--- src/rtl/big_sm_ddr3_cmd.sv ---
`default_nettype none
// ============================================================================
//  Module  : big_sm_ddr3_cmd
//  Brief   : DDR3 command sequencer FSM (init, ZQ, MRS, ACT/RD/WR/PRE/REF, PD/SR).
//            Optional debug port State_out enabled by BIGSM_STATE_PORT_EN.
//  Revision: 1.0 - initial release
// ============================================================================
module big_sm_ddr3_cmd #(
   parameter int T_RFC = 8,
   parameter int T_RCD = 2,
   parameter int BL    = 4,
   parameter int T_CL  = 3
) (
   input  logic        CLK,
   input  logic        RESET,
   input  logic        ZQCL,
   input  logic        MRS,
   input  logic        REF,
   input  logic        SRE,
   input  logic        SRX,
   input  logic        PDE,
   input  logic        PDX,
   input  logic        CKE,
   input  logic        ACT,
   input  logic        PRE,
   input  logic        READ,
   input  logic        WRITE,
   input  logic        READ_AP,
   input  logic        WRITE_AP,
   input  logic [2:0]  BA_in,
   input  logic [14:0] Addr_Row,
   input  logic [9:0]  Addr_Column,
   input  logic        Addr_Column_11,
   input  logic        A_10,
   input  logic        A_12,
   input  logic [15:0] DQ_in,
   output logic        CS,
   output logic        RAS,
   output logic        CAS,
   output logic        WE,
   output logic [14:0] Addr_out,
   output logic [2:0]  BA_out,
   output logic        LDM,
   output logic        UDM,
   output logic [15:0] DQ_out,
   output logic        LDQS,
   output logic        UDQS
`ifdef BIGSM_STATE_PORT_EN
   ,
   output logic [4:0]  State_out
`endif
);

   typedef enum logic [4:0] {
      S_POWER_UP       = 5'd0,
      S_RESET_PROC     = 5'd1,
      S_INIT           = 5'd2,
      S_ZQ_CAL         = 5'd3,
      S_IDLE           = 5'd4,
      S_WRITE_LEVELING = 5'd5,
      S_REFRESHING     = 5'd6,
      S_SELF_REFRESH   = 5'd7,
      S_PRE_PD         = 5'd8,
      S_ACTIVATING     = 5'd9,
      S_BANK_ACTIVE    = 5'd10,
      S_WRITING        = 5'd11,
      S_READING        = 5'd12,
      S_WRITING_AP     = 5'd13,
      S_READING_AP     = 5'd14,
      S_PRECHARGING    = 5'd15,
      S_ACT_PD         = 5'd16
   } state_t;

   localparam logic [3:0] C_MRS  = 4'b0000;
   localparam logic [3:0] C_REF  = 4'b0001;
   localparam logic [3:0] C_PRE  = 4'b0010;
   localparam logic [3:0] C_ACT  = 4'b0011;
   localparam logic [3:0] C_WR   = 4'b0100;
   localparam logic [3:0] C_RD   = 4'b0101;
   localparam logic [3:0] C_ZQCL = 4'b0110;
   localparam logic [3:0] C_NOP  = 4'b0111;
   localparam logic [3:0] C_DES  = 4'b1111;

   // Last counter value of each timed state (counter is 0 in its first cycle)
   localparam logic [4:0] C_RFC_LAST = 5'(T_RFC - 1);
   localparam logic [4:0] C_RCD_LAST = 5'(T_RCD - 1);
   localparam logic [4:0] C_WR_LAST  = 5'(BL);
   localparam logic [4:0] C_RD_LAST  = 5'(T_CL + BL);

   state_t      r_state;
   state_t      w_state_nxt;
   logic [4:0]  r_cnt;
   logic [4:0]  w_cnt_nxt;
   logic [3:0]  w_cmd;
   logic [14:0] w_addr;
   logic [2:0]  w_ba;
   logic [15:0] w_dq;
   logic        w_dqs;
   logic [14:0] w_col_addr;
   logic [14:0] w_col_addr_ap;

   assign w_col_addr    = {2'b00, A_12, Addr_Column_11, A_10, Addr_Column};
   assign w_col_addr_ap = {2'b00, A_12, Addr_Column_11, 1'b1, Addr_Column};

   always_comb begin
      w_state_nxt = r_state;
      w_cnt_nxt   = (r_cnt == 5'h1F) ? r_cnt : r_cnt + 5'd1;
      w_cmd       = C_NOP;
      w_addr      = '0;
      w_ba        = '0;
      w_dq        = '0;
      w_dqs       = 1'b0;
      case (r_state)
         S_POWER_UP:   w_state_nxt = S_RESET_PROC;
         S_RESET_PROC: w_state_nxt = S_INIT;
         S_INIT: begin
            if (ZQCL) begin
               w_state_nxt = S_ZQ_CAL;
               w_cmd       = C_ZQCL;
               w_addr      = 15'h0400;
            end
         end
         S_ZQ_CAL: begin
            if (!ZQCL) w_state_nxt = S_IDLE;
         end
         S_IDLE: begin
            w_cnt_nxt = '0;
            if (MRS) begin
               w_state_nxt = S_WRITE_LEVELING;
               w_cmd       = C_MRS;
               w_addr      = Addr_Row;
               w_ba        = BA_in;
            end else if (REF) begin
               w_state_nxt = S_REFRESHING;
               w_cmd       = C_REF;
            end else if (SRE) begin
               w_state_nxt = S_SELF_REFRESH;
               w_cmd       = C_REF;
            end else if (PDE) begin
               w_state_nxt = S_PRE_PD;
               w_cmd       = C_DES;
            end else if (ACT) begin
               w_state_nxt = S_ACTIVATING;
               w_cmd       = C_ACT;
               w_addr      = Addr_Row;
               w_ba        = BA_in;
            end
         end
         S_WRITE_LEVELING: begin
            if (!MRS) w_state_nxt = S_IDLE;
         end
         S_REFRESHING: begin
            if (r_cnt == C_RFC_LAST) w_state_nxt = S_IDLE;
         end
         S_SELF_REFRESH: begin
            if (SRX || CKE) w_state_nxt = S_IDLE;
            else            w_cmd       = C_DES;
         end
         S_PRE_PD: begin
            if (PDX || CKE) w_state_nxt = S_IDLE;
            else            w_cmd       = C_DES;
         end
         S_ACTIVATING: begin
            if (r_cnt == C_RCD_LAST) w_state_nxt = S_BANK_ACTIVE;
         end
         S_BANK_ACTIVE: begin
            w_cnt_nxt = '0;
            w_ba      = BA_in;
            if (PRE) begin
               w_state_nxt = S_PRECHARGING;
               w_cmd       = C_PRE;
               w_addr      = {4'b0000, A_10, 10'b0};
            end else if (WRITE_AP) begin
               w_state_nxt = S_WRITING_AP;
               w_cmd       = C_WR;
               w_addr      = w_col_addr_ap;
            end else if (READ_AP) begin
               w_state_nxt = S_READING_AP;
               w_cmd       = C_RD;
               w_addr      = w_col_addr_ap;
            end else if (WRITE) begin
               w_state_nxt = S_WRITING;
               w_cmd       = C_WR;
               w_addr      = w_col_addr;
            end else if (READ) begin
               w_state_nxt = S_READING;
               w_cmd       = C_RD;
               w_addr      = w_col_addr;
            end else if (PDE) begin
               w_state_nxt = S_ACT_PD;
               w_cmd       = C_DES;
               w_ba        = '0;
            end else begin
               w_ba        = '0;
            end
         end
         S_WRITING, S_WRITING_AP: begin
            // Beat k is launched while the counter holds k; strobe starts high
            if (r_cnt < C_WR_LAST) begin
               w_dq  = DQ_in;
               w_dqs = ~r_cnt[0];
            end else begin
               w_state_nxt = (r_state == S_WRITING) ? S_BANK_ACTIVE : S_IDLE;
            end
         end
         S_READING, S_READING_AP: begin
            if (r_cnt == C_RD_LAST)
               w_state_nxt = (r_state == S_READING) ? S_BANK_ACTIVE : S_IDLE;
         end
         S_PRECHARGING: w_state_nxt = S_IDLE;
         S_ACT_PD: begin
            if (PDX || CKE) w_state_nxt = S_BANK_ACTIVE;
            else            w_cmd       = C_DES;
         end
         default: w_state_nxt = S_POWER_UP;
      endcase
   end

   always_ff @(posedge CLK or negedge RESET) begin
      if (!RESET) begin
         r_state  <= S_POWER_UP;
         r_cnt    <= '0;
         CS       <= 1'b1;
         RAS      <= 1'b1;
         CAS      <= 1'b1;
         WE       <= 1'b1;
         Addr_out <= '0;
         BA_out   <= '0;
         DQ_out   <= '0;
         LDQS     <= 1'b0;
         UDQS     <= 1'b0;
         LDM      <= 1'b0;
         UDM      <= 1'b0;
      end else begin
         r_state  <= w_state_nxt;
         r_cnt    <= w_cnt_nxt;
         {CS, RAS, CAS, WE} <= w_cmd;
         Addr_out <= w_addr;
         BA_out   <= w_ba;
         DQ_out   <= w_dq;
         LDQS     <= w_dqs;
         UDQS     <= w_dqs;
         LDM      <= 1'b0;
         UDM      <= 1'b0;
      end
   end

`ifdef BIGSM_STATE_PORT_EN
   assign State_out = r_state;
`endif

endmodule
`default_nettype wire

--- config.mk ---
export PLATFORM = ihp-sg13g2
export DESIGN_NAME = big_sm_ddr3_cmd
export DESIGN_NICKNAME = d
export VERILOG_FILES = /design/src/rtl/big_sm_ddr3_cmd.sv
export SDC_FILE = /design/constraint.sdc
export NUM_CORES = 1
export LEC_CHECK = 0
export BUFFER_PORTS_ARGS = -buffer_cell sg13g2_buf_2
export CORE_MARGIN = 24
export CORE_UTILIZATION = 35
export DETAILED_ROUTE_END_ITERATION = 8
export GPL_TIMING_DRIVEN = 0
export PLACE_DENSITY_LB_ADDON = 0.1
export SYNTH_ARGS = -nofsm -noshare
export SYNTH_HDL_FRONTEND = slang
export SYNTH_SLANG_ARGS = --single-unit
--- constraint.sdc ---
create_clock -name CLK -period 3.98 [get_ports CLK]
set_input_delay 0.796 -clock CLK [delete_from_list [all_inputs] [get_ports CLK]]
set_output_delay 0.796 -clock CLK [all_outputs]
set_load 0.01 [all_outputs]
Word-level counts from Yosys, hierarchy flattened

Cells that the tools add are included.

Register bits: 49
Output and inout bits: 42
Input bits: 63
Word-level logic and storage cells: 121

Equal/unequal tests: 32
Reductions and logical operators: 8
Mux-type cells: 68
Add/subtract/negate cells: 1
Bitwise gates (word level): 1
$lt $le $gt $ge: 1

Operators with widths:

| operator                                                   | number |
|---|---|
| 2-to-1 mux 5 bit                                           | 23 |
| 2-to-1 mux 15 bit                                          | 5 |
| one-hot mux 5 bit (15 select lines)                        | 1 |
| 2-to-1 mux 13 bit                                          | 5 |
| 2-to-1 mux 4 bit                                           | 14 |
| one-hot mux 15 bit (3 select lines)                        | 1 |
| equality test 5 x 4 -> 1 bit, second input constant        | 8 |
| 2-to-1 mux 3 bit                                           | 11 |
| 2-to-1 mux 16 bit                                          | 2 |
| equality test 5 x 3 -> 1 bit, second input constant        | 5 |
| != test 2 bit, second input constant                       | 11 |
| one-hot mux 4 bit (5 select lines)                         | 1 |
| AND reduction 12 bit                                       | 1 |
| 2-to-1 mux 11 bit                                          | 1 |
| equality test 5 x 1 -> 1 bit, second input constant        | 2 |
| equality test 5 x 2 -> 1 bit, second input constant        | 2 |
| equality test 5 bit, second input constant                 | 2 |
| OR reduction 2 bit                                         | 4 |
| != test 7 bit, second input constant                       | 1 |
| != test 6 bit, second input constant                       | 1 |
| one-hot mux 3 bit (2 select lines)                         | 1 |
| adder 5 x 1 -> 5 bit, second input constant                | 1 |
| zero test 5 bit                                            | 1 |
| less-than comparator 5 x 3 -> 1 bit, second input constant | 1 |
| other kinds (3)                                            | 6 |

Longest topological paths before layout

Gate-level depths: netlist (run 1).

Depth after elaboration: 7
Depth in mapped cells: 8
Depth with buffers taken out: 6

Worst setup path after synthesis (run 1)

Ideal clock, no wire load.

Kind: input-to-reg
Start point: input port WRITE_AP
End point: register r_state[1]
Data required time: 3.858 ns
Cell stages on the path: 5
Path slack: 2.253 ns
Data arrival time: 1.605 ns
Library setup time: 0.122 ns
Buffers on the path: 0
Cell sequence: nor2_1 nand3_1 nand3b_1 o21ai_1 mux2_1

Word-level cells in the longest chain between the ends: 3
Elaborated cells between the ends (all ways): 5
Those cells by class: eq/ne (1); mux (3); reduce/logical (1)

Ends and longest elaborated chain:

| what                                | RTL line | RTL |
|---|---|---|
| from (decl)                         | 29       | `input logic WRITE_AP,` |
| 2-to-1 mux 5 bit                    | 173      | `end else if (WRITE_AP) begin` |
| 2-to-1 mux 5 bit                    | 169      | `if (PRE) begin` |
| one-hot mux 5 bit (15 select lines) | 113      | `case (r_state)` |
| to (signal assigned)                | 235      | `r_state <= w_state_nxt;` |
| to (decl)                           | 90       | `state_t r_state;` |

Parallel ways exist; a longest one is shown, timed or not.
A chain may end at the register's enable or synchronous reset.

Worst setup path in the final report (run 1)

Ends and elaborated chain as after synthesis.

==> flow_summary.ini, run 1 <==
[run_status]
run_status = complete, no violations

[setup_path]
r2r_start = r_state[3]
slowest_stage = o21ai_1
critPathLaunchType = primary input
required_ns = 4.10
crit_chain = buf_2, nor2_1, nand3_1, nand3b_1, o21ai_1, mux2_1
crit_path_max_fanout = 4
arrival_ns = 1.89
critPathCaptureType = flop
critPathKind = in2reg
crit_start = WRITE_AP
critPathMaxStageDelay_ns = 0.31

[power_and_ir_drop]
peakVddDrop_uv = 4578
leakage_nw = 415.2
power.density_nw_per_um2 = 277.5

[sta]
period_needed_ns = 1.773
drv_fanout = 0
finalSetupViolations = 0
tns_ns = 0
tightest_slew_ns = 0.3253
slew_violations = 0
fmax_mhz = 563.9
finalCritPeriodShare = 0.4456
hold_viol_final = 0
hold_slack_ns = 0.3696
rsz0062_at_grt = false
finClkSkew_ns = 0.003798
slew_headroom = 0.8703

[synth]
syn_area_um2 = 4238
synth_comb_area_leader = simple AND/OR/NAND/NOR gates
seq_area_frac_synth = 0.5665
syn_inst = 241
synth_compound_area_frac = 0.1030
synth_largest_area_cell = dfrbpq_1
muxShareOfSynthArea = 0.02141
yosysTopAreaCellShare = 0.5665
synthTopCellsByArea = dfrbpq_1 (57%), a22oi_1 (5.6%), and2_1 (4.7%), inv_1 (3.9%), nor2_1 (3.4%)
synth.avg_cell_area_um2 = 17.59
synthSimpleGateAreaFrac = 0.2158
synth-xor-area-share = 0.01028
ys_seq_elements = 49
ys_warn_count = 1
synth.distinct_cells = 33

[die]
rows = 28
dieHeight_um = 158.0
io_pins = 105
die-area_um2 = 24980
floorplan.initialDensity = 0.3643
tap_cells = 0
core_area_um2 = 11630
dieWidth_um = 158.0

[route]
drcViolationCount = 0
routed_wl_um = 10580
first_pass_iters = 4
wire_per_inst_um = 28.05
num_vias = 2011
first_iter_violations = 83
drtAntennaViolNets = 0
vias_per_cell = 5.334

[grt]
grt_pass1_vias = 2196
grt-ovfl-total = 0
grt_pass1_wl_um = 15440
grt_use_total = 0.05752
antenna_found_initial = 0
grt_max_degree = 9

[cts]
post_cts_resized = 0
clockRootBuffer = buf_4
clockBufferDepth = 2
cts.sinks = 49
htreeDepth = 3
cts_tree = built
clk_pin_slew_ns = 0.05
cts_hold_buf = 0
cts_buffers = 9
clk_latency_ns = 0.23
postCtsSetupBuffers = 0

[layout]
drive_above_1_share = 0.3289
syn_to_final_growth_pct = 28.90
diodes = 0
final_nets = 435

[place]
gp_congestion = 0.5366
hpwl_um = 8767
io_buffers = 102

[min_path]
holdCritPathClass = reg2reg
min-delay-start = r_cnt[2]

[run]
drv_cap = 0
[cell usage after synthesis]
library cell / n
a21o_1: 2
a21oi_1: 8
a22oi_1: 22
and2_1: 22
and3_1: 1
and4_1: 1
and4_2: 1
buf_1: 7
buf_16: 1
buf_4: 1
buf_8: 3
dfrbpq_1: 49
inv_1: 30
mux2_1: 5
nand2_1: 9
nand2b_1: 6
nand2b_2: 1
nand3_1: 8
nand3b_1: 2
nand4_1: 4
nor2_1: 20
nor2b_1: 3
nor3_1: 7
nor3_2: 2
nor4_1: 3
nor4_2: 1
o21ai_1: 11
or2_1: 3
or2_2: 3
or3_1: 1
tielo: 1
xnor2_1: 2
xor2_1: 1
[flip-flops by register name, summed over array words and instances (netlist names)]
register  cells
CAS           1
WE            1
CS            1
r_cnt         5
Addr_out     15
RAS           1
DQ_out       16
BA_out        3
r_state       5
UDQS          1
[metal layers]
layer,global-route usage,vias up,routed length (um)
Metal3,0.09597,27,4970
Metal4,0,0,135
Metal5,0,-,0
Metal2,0.1388,874,5470
Metal1,-,1110,-
[final cells by class]
| cell class | count | area, um2 |
|---|---|---|
| clock buffer | 9 | 130.6 |
| inverter | 30 | 163.3 |
| fill | 708 | 6171 |
| multi-input combinational | 149 | 1486 |
| sequential | 49 | 2400 |
| tie | 2 | 14.52 |
| timing repair buffer | 119 | 1049 |
| buffer | 12 | 181.4 |
| clock inverter | 7 | 38.10 |
[logic make-up after synthesis]
kind of cell | Yosys count
AND/OR/NAND/NOR | 98
flip-flops | 49
AO/OA/AOI/OAI | 43
buffers and inverters | 42
multiplexers | 5
XOR/XNOR | 3
other | 1
[where the power goes]
| part | switching [mW] | internal, mW |
|---|---|---|
| Combinational | 0.234 | 0.240 |
| Clock | 0.109 | 0.0886 |
| Sequential | 0.0442 | 0.800 |
[metrics by stage]
step	power, mW	area, um2	setup slack [ns]	util	instances
2_1_floorplan	1.175	4246	2.253	-	242
3_3_place_gp	1.319	5171	1.958	0.4445	344
3_5_place_dp	1.331	5294	1.957	0.4551	361
4_1_cts	1.531	5463	2.215	0.4696	377
5_1_grt	1.612	5463	2.072	0.4696	377
6_report	1.516	5463	2.207	0.4696	377
[cell usage in the layout, fill, tap and decap left out]
cell type  count
nor3_2         2
and4_2         1
inv_1         37
dfrbpq_1      49
tielo          2
nor2_1        20
or2_1          3
or3_1          1
mux2_1         5
nand3_1        8
nand2_1        9
a21oi_1        8
and2_1        22
nand4_1        4
xor2_1         1
buf_2        102
a22oi_1       22
o21ai_1       11
nor4_2         1
and4_1         1
nor4_1         3
nand3b_1       2
a21o_1         2
nor3_1         7
xnor2_1        2
buf_4         10
buf_16         1
and3_1         1
nand2b_2       1
nand2b_1       6
buf_8          3
nor2b_1        3
buf_1         24
or2_2          3
[path summary, 6_finish.rpt]
check                         endpoint  slack [ns]  depth (start not counted)
setup / recovery            r_state[1]        2.21                          6
hold / removal                r_cnt[2]        0.37                          2
setup reg to reg            r_state[1]        2.25                          7
hold reg to reg               r_cnt[2]        0.37                          2
max in group asynchronous  Addr_out[2]        2.49                          4
min in group asynchronous   r_state[1]        0.91                          2
[worst max-delay path: cells and delay by family]
kind,cells,cell delay [ns]
simple gates,3,0.49
compound gates,1,0.31
mux,1,0.23
buf+inv,1,0.07
Note: power is estimated with default switching activity, not from simulation.
==> run 2, diff against run 1 <==
--- a/config.mk
+++ b/config.mk
@@ -5,6 +5,7 @@
 export SDC_FILE = /design/constraint.sdc
 export NUM_CORES = 1
 export LEC_CHECK = 0
+export ABC_AREA = 1
 export BUFFER_PORTS_ARGS = -buffer_cell sg13g2_buf_2
 export CORE_MARGIN = 24
 export CORE_UTILIZATION = 35
==> constraint.sdc (replaced) <==
create_clock -name CLK -period 1.6 [get_ports CLK]
set_input_delay 0.32 -clock CLK [delete_from_list [all_inputs] [get_ports CLK]]
set_output_delay 0.32 -clock CLK [all_outputs]
set_load 0.01 [all_outputs]
==> flow_summary.ini, run 2 <==
[grt]
grt_pass1_wl_um = 15610
antenna_found_initial = 0
grt_pass1_vias = 2235
grt-ovfl-total = 0
grt_use_total = 0.05570
grt_max_degree = 9

[synth]
seq_area_frac_synth = 0.5472
yosysMostFrequentCell = nand2_1
synth.avg_cell_area_um2 = 15.34
ys_warn_count = 1
syn_area_um2 = 4387
ys.flop_type = dfrbpq_1
synthTopCellsByArea = dfrbpq_1 (55%), nand2_1 (9.3%), nand3_1 (5.2%), nor2b_1 (4.8%), inv_1 (4.6%)
yosysTopAreaCellShare = 0.5472
netlist_top_cells_count = nand2_1 (56), dfrbpq_1 (49), inv_1 (37)
synth.distinct_cells = 28
ys_seq_elements = 49
synth_largest_area_cell = dfrbpq_1
syn_inst = 286

[sta]
rsz0062_at_grt = false
slew_violations = 0
slew_headroom = 0.9058
hold_viol_final = 0
tightest_slew_ns = 0.2362
period_needed_ns = 1.411
tns_ns = 0
finClkSkew_ns = 0.004340
drv_fanout = 0
finalCritPeriodShare = 0.8818
finalSetupViolations = 0
fmax_mhz = 708.8

[cts]
clockBufferDepth = 2
cts_buffers = 9
clockRootBuffer = buf_4
clk_pin_slew_ns = 0.05
post_cts_resized = 0
cts.sinks = 49
cts_hold_buf = 0
cts_tree = built
postCtsSetupBuffers = 0
htreeDepth = 3
clk_latency_ns = 0.23

[setup_path]
required_ns = 1.70
crit_path_max_fanout = 8
crit_start = r_state[2]
critPathCaptureType = flop
critPathKind = reg2reg
critPathLaunchType = flop
critPathMaxStageDelay_ns = 0.26
r2r_start = r_state[2]
crit_chain = nor2_2, nor2b_2, buf_8, buf_2, nand2_1, inv_1, buf_8, buf_2, nand2_1, o21ai_1
slowest_stage = dfrbpq_1
arrival_ns = 1.51

[die]
die-area_um2 = 25590
rows = 28
core_area_um2 = 11840
io_pins = 105
dieHeight_um = 160.0
floorplan.initialDensity = 0.3706
dieWidth_um = 160.0
tap_cells = 0

[run]
drv_cap = 0

[power_and_ir_drop]
p_int_mw = 2.534
comb_power_share = 0.258
p_sw_frac = 0.2595
power.density_nw_per_um2 = 612.6
peakVddDrop_uv = 4427
power.total_mw = 3.422
leakage_nw = 415.3
clockPowerShare = 0.146
p_seq_frac = 0.596
switchingPower_mw = 0.8881

[route]
vias_per_cell = 5.117
first_pass_iters = 4
routed_wl_um = 10530
first_iter_violations = 120
drcViolationCount = 0
drtAntennaViolNets = 0
wire_per_inst_um = 25.19
num_vias = 2139

[place]
io_buffers = 102
placed_area_um2 = 5414
hpwl_um = 8836
gp_congestion = 0.5821

[layout]
drive_above_1_share = 0.3325
reg_top3 = DQ_out x16, Addr_out x15
final_nets = 476
syn_to_final_growth_pct = 27.34
final_core_util = 0.4720
diodes = 0
mostFrequentLayoutCells = buf_2 (105), nand2_1 (56), dfrbpq_1 (49)
largest_reg_flops = 16
top_register = DQ_out
fin_area_um2 = 5587
layout_commonest_cell = buf_2

[run_status]
run_status = complete, no violations

[min_path]
holdCritPathClass = in2reg
min-delay-start = DQ_in[11]
-- run 2: cell types whose count changed in the layout (fill, tap and decap cells not counted), sizes merged, moves of 11 or more --
cell,delta
nand2,+53
a22oi,-21
nand3,+17
and2,-21
o21ai,+11
inv,+11
nor2b,+21
-- run 2: power groups by stage --
stage	clock, mW	combinational [mW]	sequential (mW)
floorplan	0	0.572	2.06
global placement	0	0.884	2.06
detailed placement	0	0.887	2.07
CTS	0.519	0.893	2.04
global route	0.573	0.995	2.06
finish	0.499	0.883	2.04
-- run 2: path summary, 6_finish.rpt --
path                       cells after the start           to  slack [ns]
max                                           10  Addr_out[3]        0.19
min                                            2   DQ_out[11]        0.23
max reg2reg                                   10  Addr_out[3]        0.19
min reg2reg                                    1         UDQS        0.30
max in group asynchronous                      4  Addr_out[5]        0.60
min in group asynchronous                      2     r_cnt[3]        0.40
-- run 2: per-stage QoR --
stage	cells	worst slack (ns)	hold slack [ns]
after floorplan	287	0.6069	0.2695
after detailed placement	402	0.07278	0.2897
after global routing	418	0.06072	0.1970
after global placement	389	0.3366	0.2883
after CTS	418	0.05045	0.2174
final	418	0.1891	0.2298
-- run 2: final cells by class --
| class | count | area (um2) |
|---|---|---|
| buffer | 8 | 116.1 |
| multi-input combinational | 187 | 1622 |
| tie | 2 | 14.52 |
| fill | 747 | 6251 |
| clock buffer | 9 | 130.6 |
| timing repair buffer | 115 | 1023 |
| sequential | 49 | 2400 |
| inverter | 41 | 241.3 |
| clock inverter | 7 | 38.10 |
-- run 2: logic make-up (layout without fill, tap and decap cells) --
kind of cell / Yosys count / after routing / share of synthesized area
and+or+nand+nor: 155 / 155 / 0.2994
DFF: 49 / 49 / 0.5472
buffers and inverters: 49 / 180 / 0.08147
AOI/OAI and AO/OA: 31 / 31 / 0.06699
other: 1 / 2 / 0.001654
xor gates and xnor gates: 1 / 1 / 0.003309
-- run 2: layer usage --
metal / GRT usage / wire, um / part of all wire / up-vias
Metal5: 0 / 0 / 0 / -
Metal4: 0 / 60 / 0.0057 / 0
Metal3: 0.09926 / 5212 / 0.49 / 14
Metal2: 0.1260 / 5258 / 0.50 / 931
Metal1: - / - / - / 1194
-- run 2: worst max-delay path: cells and delay by family, from the launching register on --
family / cells / cell delay [ns]
AOI/OAI and AO/OA: 1 / 0.04
buffers and inverters: 5 / 0.50
and+or+nand+nor: 4 / 0.47
DFF: 1 / 0.26
==> run 3, diff against run 2 <==
--- a/config.mk
+++ b/config.mk
@@ -12,6 +12,8 @@
 export DETAILED_ROUTE_END_ITERATION = 8
 export GPL_TIMING_DRIVEN = 0
 export PLACE_DENSITY_LB_ADDON = 0.1
+export RECOVER_POWER = 50
 export SYNTH_ARGS = -nofsm -noshare
 export SYNTH_HDL_FRONTEND = slang
 export SYNTH_SLANG_ARGS = --single-unit
+export TNS_END_PERCENT = 10
==> flow_summary.ini, run 3 (synthesized netlist as in run 2, its figures left out) <==
[setup_path]
arrival_ns = 1.51
crit_cells = 10
reg2reg_slack_ns = 0.19
critPathKind = reg2reg
r2r_end = Addr_out[3]
crit_path_max_fanout = 8
critPathLaunchType = flop
reg2reg_depth = 10
r2r_start = r_state[2]
cpLargestDelayFamily = buffers and inverters
crit_start = r_state[2]
crit_chain = nor2_2, nor2b_2, buf_8, buf_2, nand2_1, inv_1, buf_8, buf_2, nand2_1, o21ai_1
endpoint = Addr_out[3]
slowest_stage = dfrbpq_1
path_buf_inv = 5
critPathCaptureType = flop
critPathMaxStageDelay_ns = 0.26
required_ns = 1.70

[route]
drtAntennaViolNets = 0
num_vias = 2136
routed_wl_um = 10470
wire_per_inst_um = 25.06
first_pass_iters = 4
first_iter_violations = 98
wl_metal2_um = 5266
drcViolationCount = 0
metal4WireLength_um = 20
metal3_length_um = 5186
vias_per_cell = 5.110

[power_and_ir_drop]
power.density_nw_per_um2 = 616.9
peakVddDrop_uv = 4439
power.total_mw = 3.400
leakage_nw = 416.9

[sta]
setup_ws_ns = 0.1890
finalCritPeriodShare = 0.8819
tightest_slew_ns = 0.2369
slew_headroom = 0.9055
rsz0062_at_grt = false
finClkSkew_ns = 0.004128
period_needed_ns = 1.411
drv_fanout = 0
fmax_mhz = 708.7
tns_ns = 0
hold_viol_final = 0
finalSetupViolations = 0
slew_violations = 0

[layout]
layout_commonest_cell = buf_2
syn_to_final_growth_pct = 25.64
final_nets = 476
diodes = 0
drive_above_1_share = 0.2344
reg_top3 = DQ_out x16, Addr_out x15
top_register = DQ_out
fillers = 752
mostFrequentLayoutCells = buf_2 (64), nand2_1 (56), buf_1 (55)
largest_reg_flops = 16
fin_area_um2 = 5512

[cts]
clk_latency_ns = 0.23
clockBufferDepth = 2
htreeDepth = 3
clk_pin_slew_ns = 0.05
cts_buffers = 9
cts_tree = built
clockRootBuffer = buf_4
cts.sinks = 49

[die]
dieHeight_um = 160.0
rows = 28
floorplan.initialDensity = 0.3706
core_area_um2 = 11840
die-area_um2 = 25590
io_pins = 105
dieWidth_um = 160.0
tap_cells = 0

[grt]
grt_pass1_vias = 2235
grt-ovfl-total = 0
antenna_found_initial = 0
grt_use_total = 0.05570
grt_pass1_wl_um = 15610
grt_max_degree = 9

[place]
preCtsSetupSlack_ns = 0.07278
io_buffers = 102
hpwl_um = 8836
gp_congestion = 0.5821
placed_area_um2 = 5414

[run_status]
run_status = complete, no violations

[run]
drv_cap = 0

[min_path]
holdCritPathClass = in2reg
run 3: changes by cell type in the layout (fill, tap and decap cells not counted):
cell   delta
buf_1    +41
buf_2    -41
run 3: layout make-up:
cell class	count	area, um2	area share
flip-flops and latches	49	2400	0.4355
multi-input cells	187	1622	0.2943
repair buffers	115	948.9	0.1722
inverters	41	241.3	0.04378
clock buffers	9	130.6	0.02370
plain buffers	8	116.1	0.02107
clock inverters	7	38.10	0.006912
tie cells	2	14.52	0.002633
run 3: worst register-to-register path, delay by kind of cell, from the launching register on:
family | cells | stage delay [ns]
compound gates | 1 | 0.04
buf+inv | 5 | 0.50
flops | 1 | 0.26
simple gates | 4 | 0.47
run 3: worst min-delay path by stage:
stage               slack, ns    endpoint  cells past startpoint  startpoint
detailed placement       0.29        UDQS                      1    r_cnt[0]
global placement         0.29        UDQS                      1    r_cnt[0]
floorplan                0.27        UDQS                      1    r_cnt[0]
finish                   0.23  DQ_out[11]                      2   DQ_in[11]
CTS                      0.22  DQ_out[14]                      2   DQ_in[14]
global route             0.20  DQ_out[11]                      2   DQ_in[11]
run 3: stage by stage:
step           hold WS (ns)  std cells    util
3_3_place_gp         0.2883        389  0.4494
4_1_cts              0.2174        418  0.4716
3_5_place_dp         0.2897        402  0.4574
5_1_grt              0.1970        418  0.4657
6_report             0.2302        418  0.4657
2_1_floorplan        0.2695        287       -
run 3: metal layers:
layer / share of wire / GRT usage / vias up
Metal2: 0.50 / 0.1260 / 932
Metal1: - / - / 1196
Metal4: 0.0019 / 0 / 0
Metal3: 0.50 / 0.09926 / 8
Metal5: 0 / 0 / -
run 3: what timing repair did:
action | 4_1_cts | 5_1_grt
hold buffers | 0 | 0
resized for setup | 0 | 2
setup buffers | 0 | 0
setup endpoints to repair | 0 | 8
run 3: power by group:
group	switching [mW]	internal [mW]	total, mW
logic	0.521	0.342	0.863
clock network	0.278	0.221	0.499
registers	0.0872	1.95	2.04
total	0.886	2.51	3.40
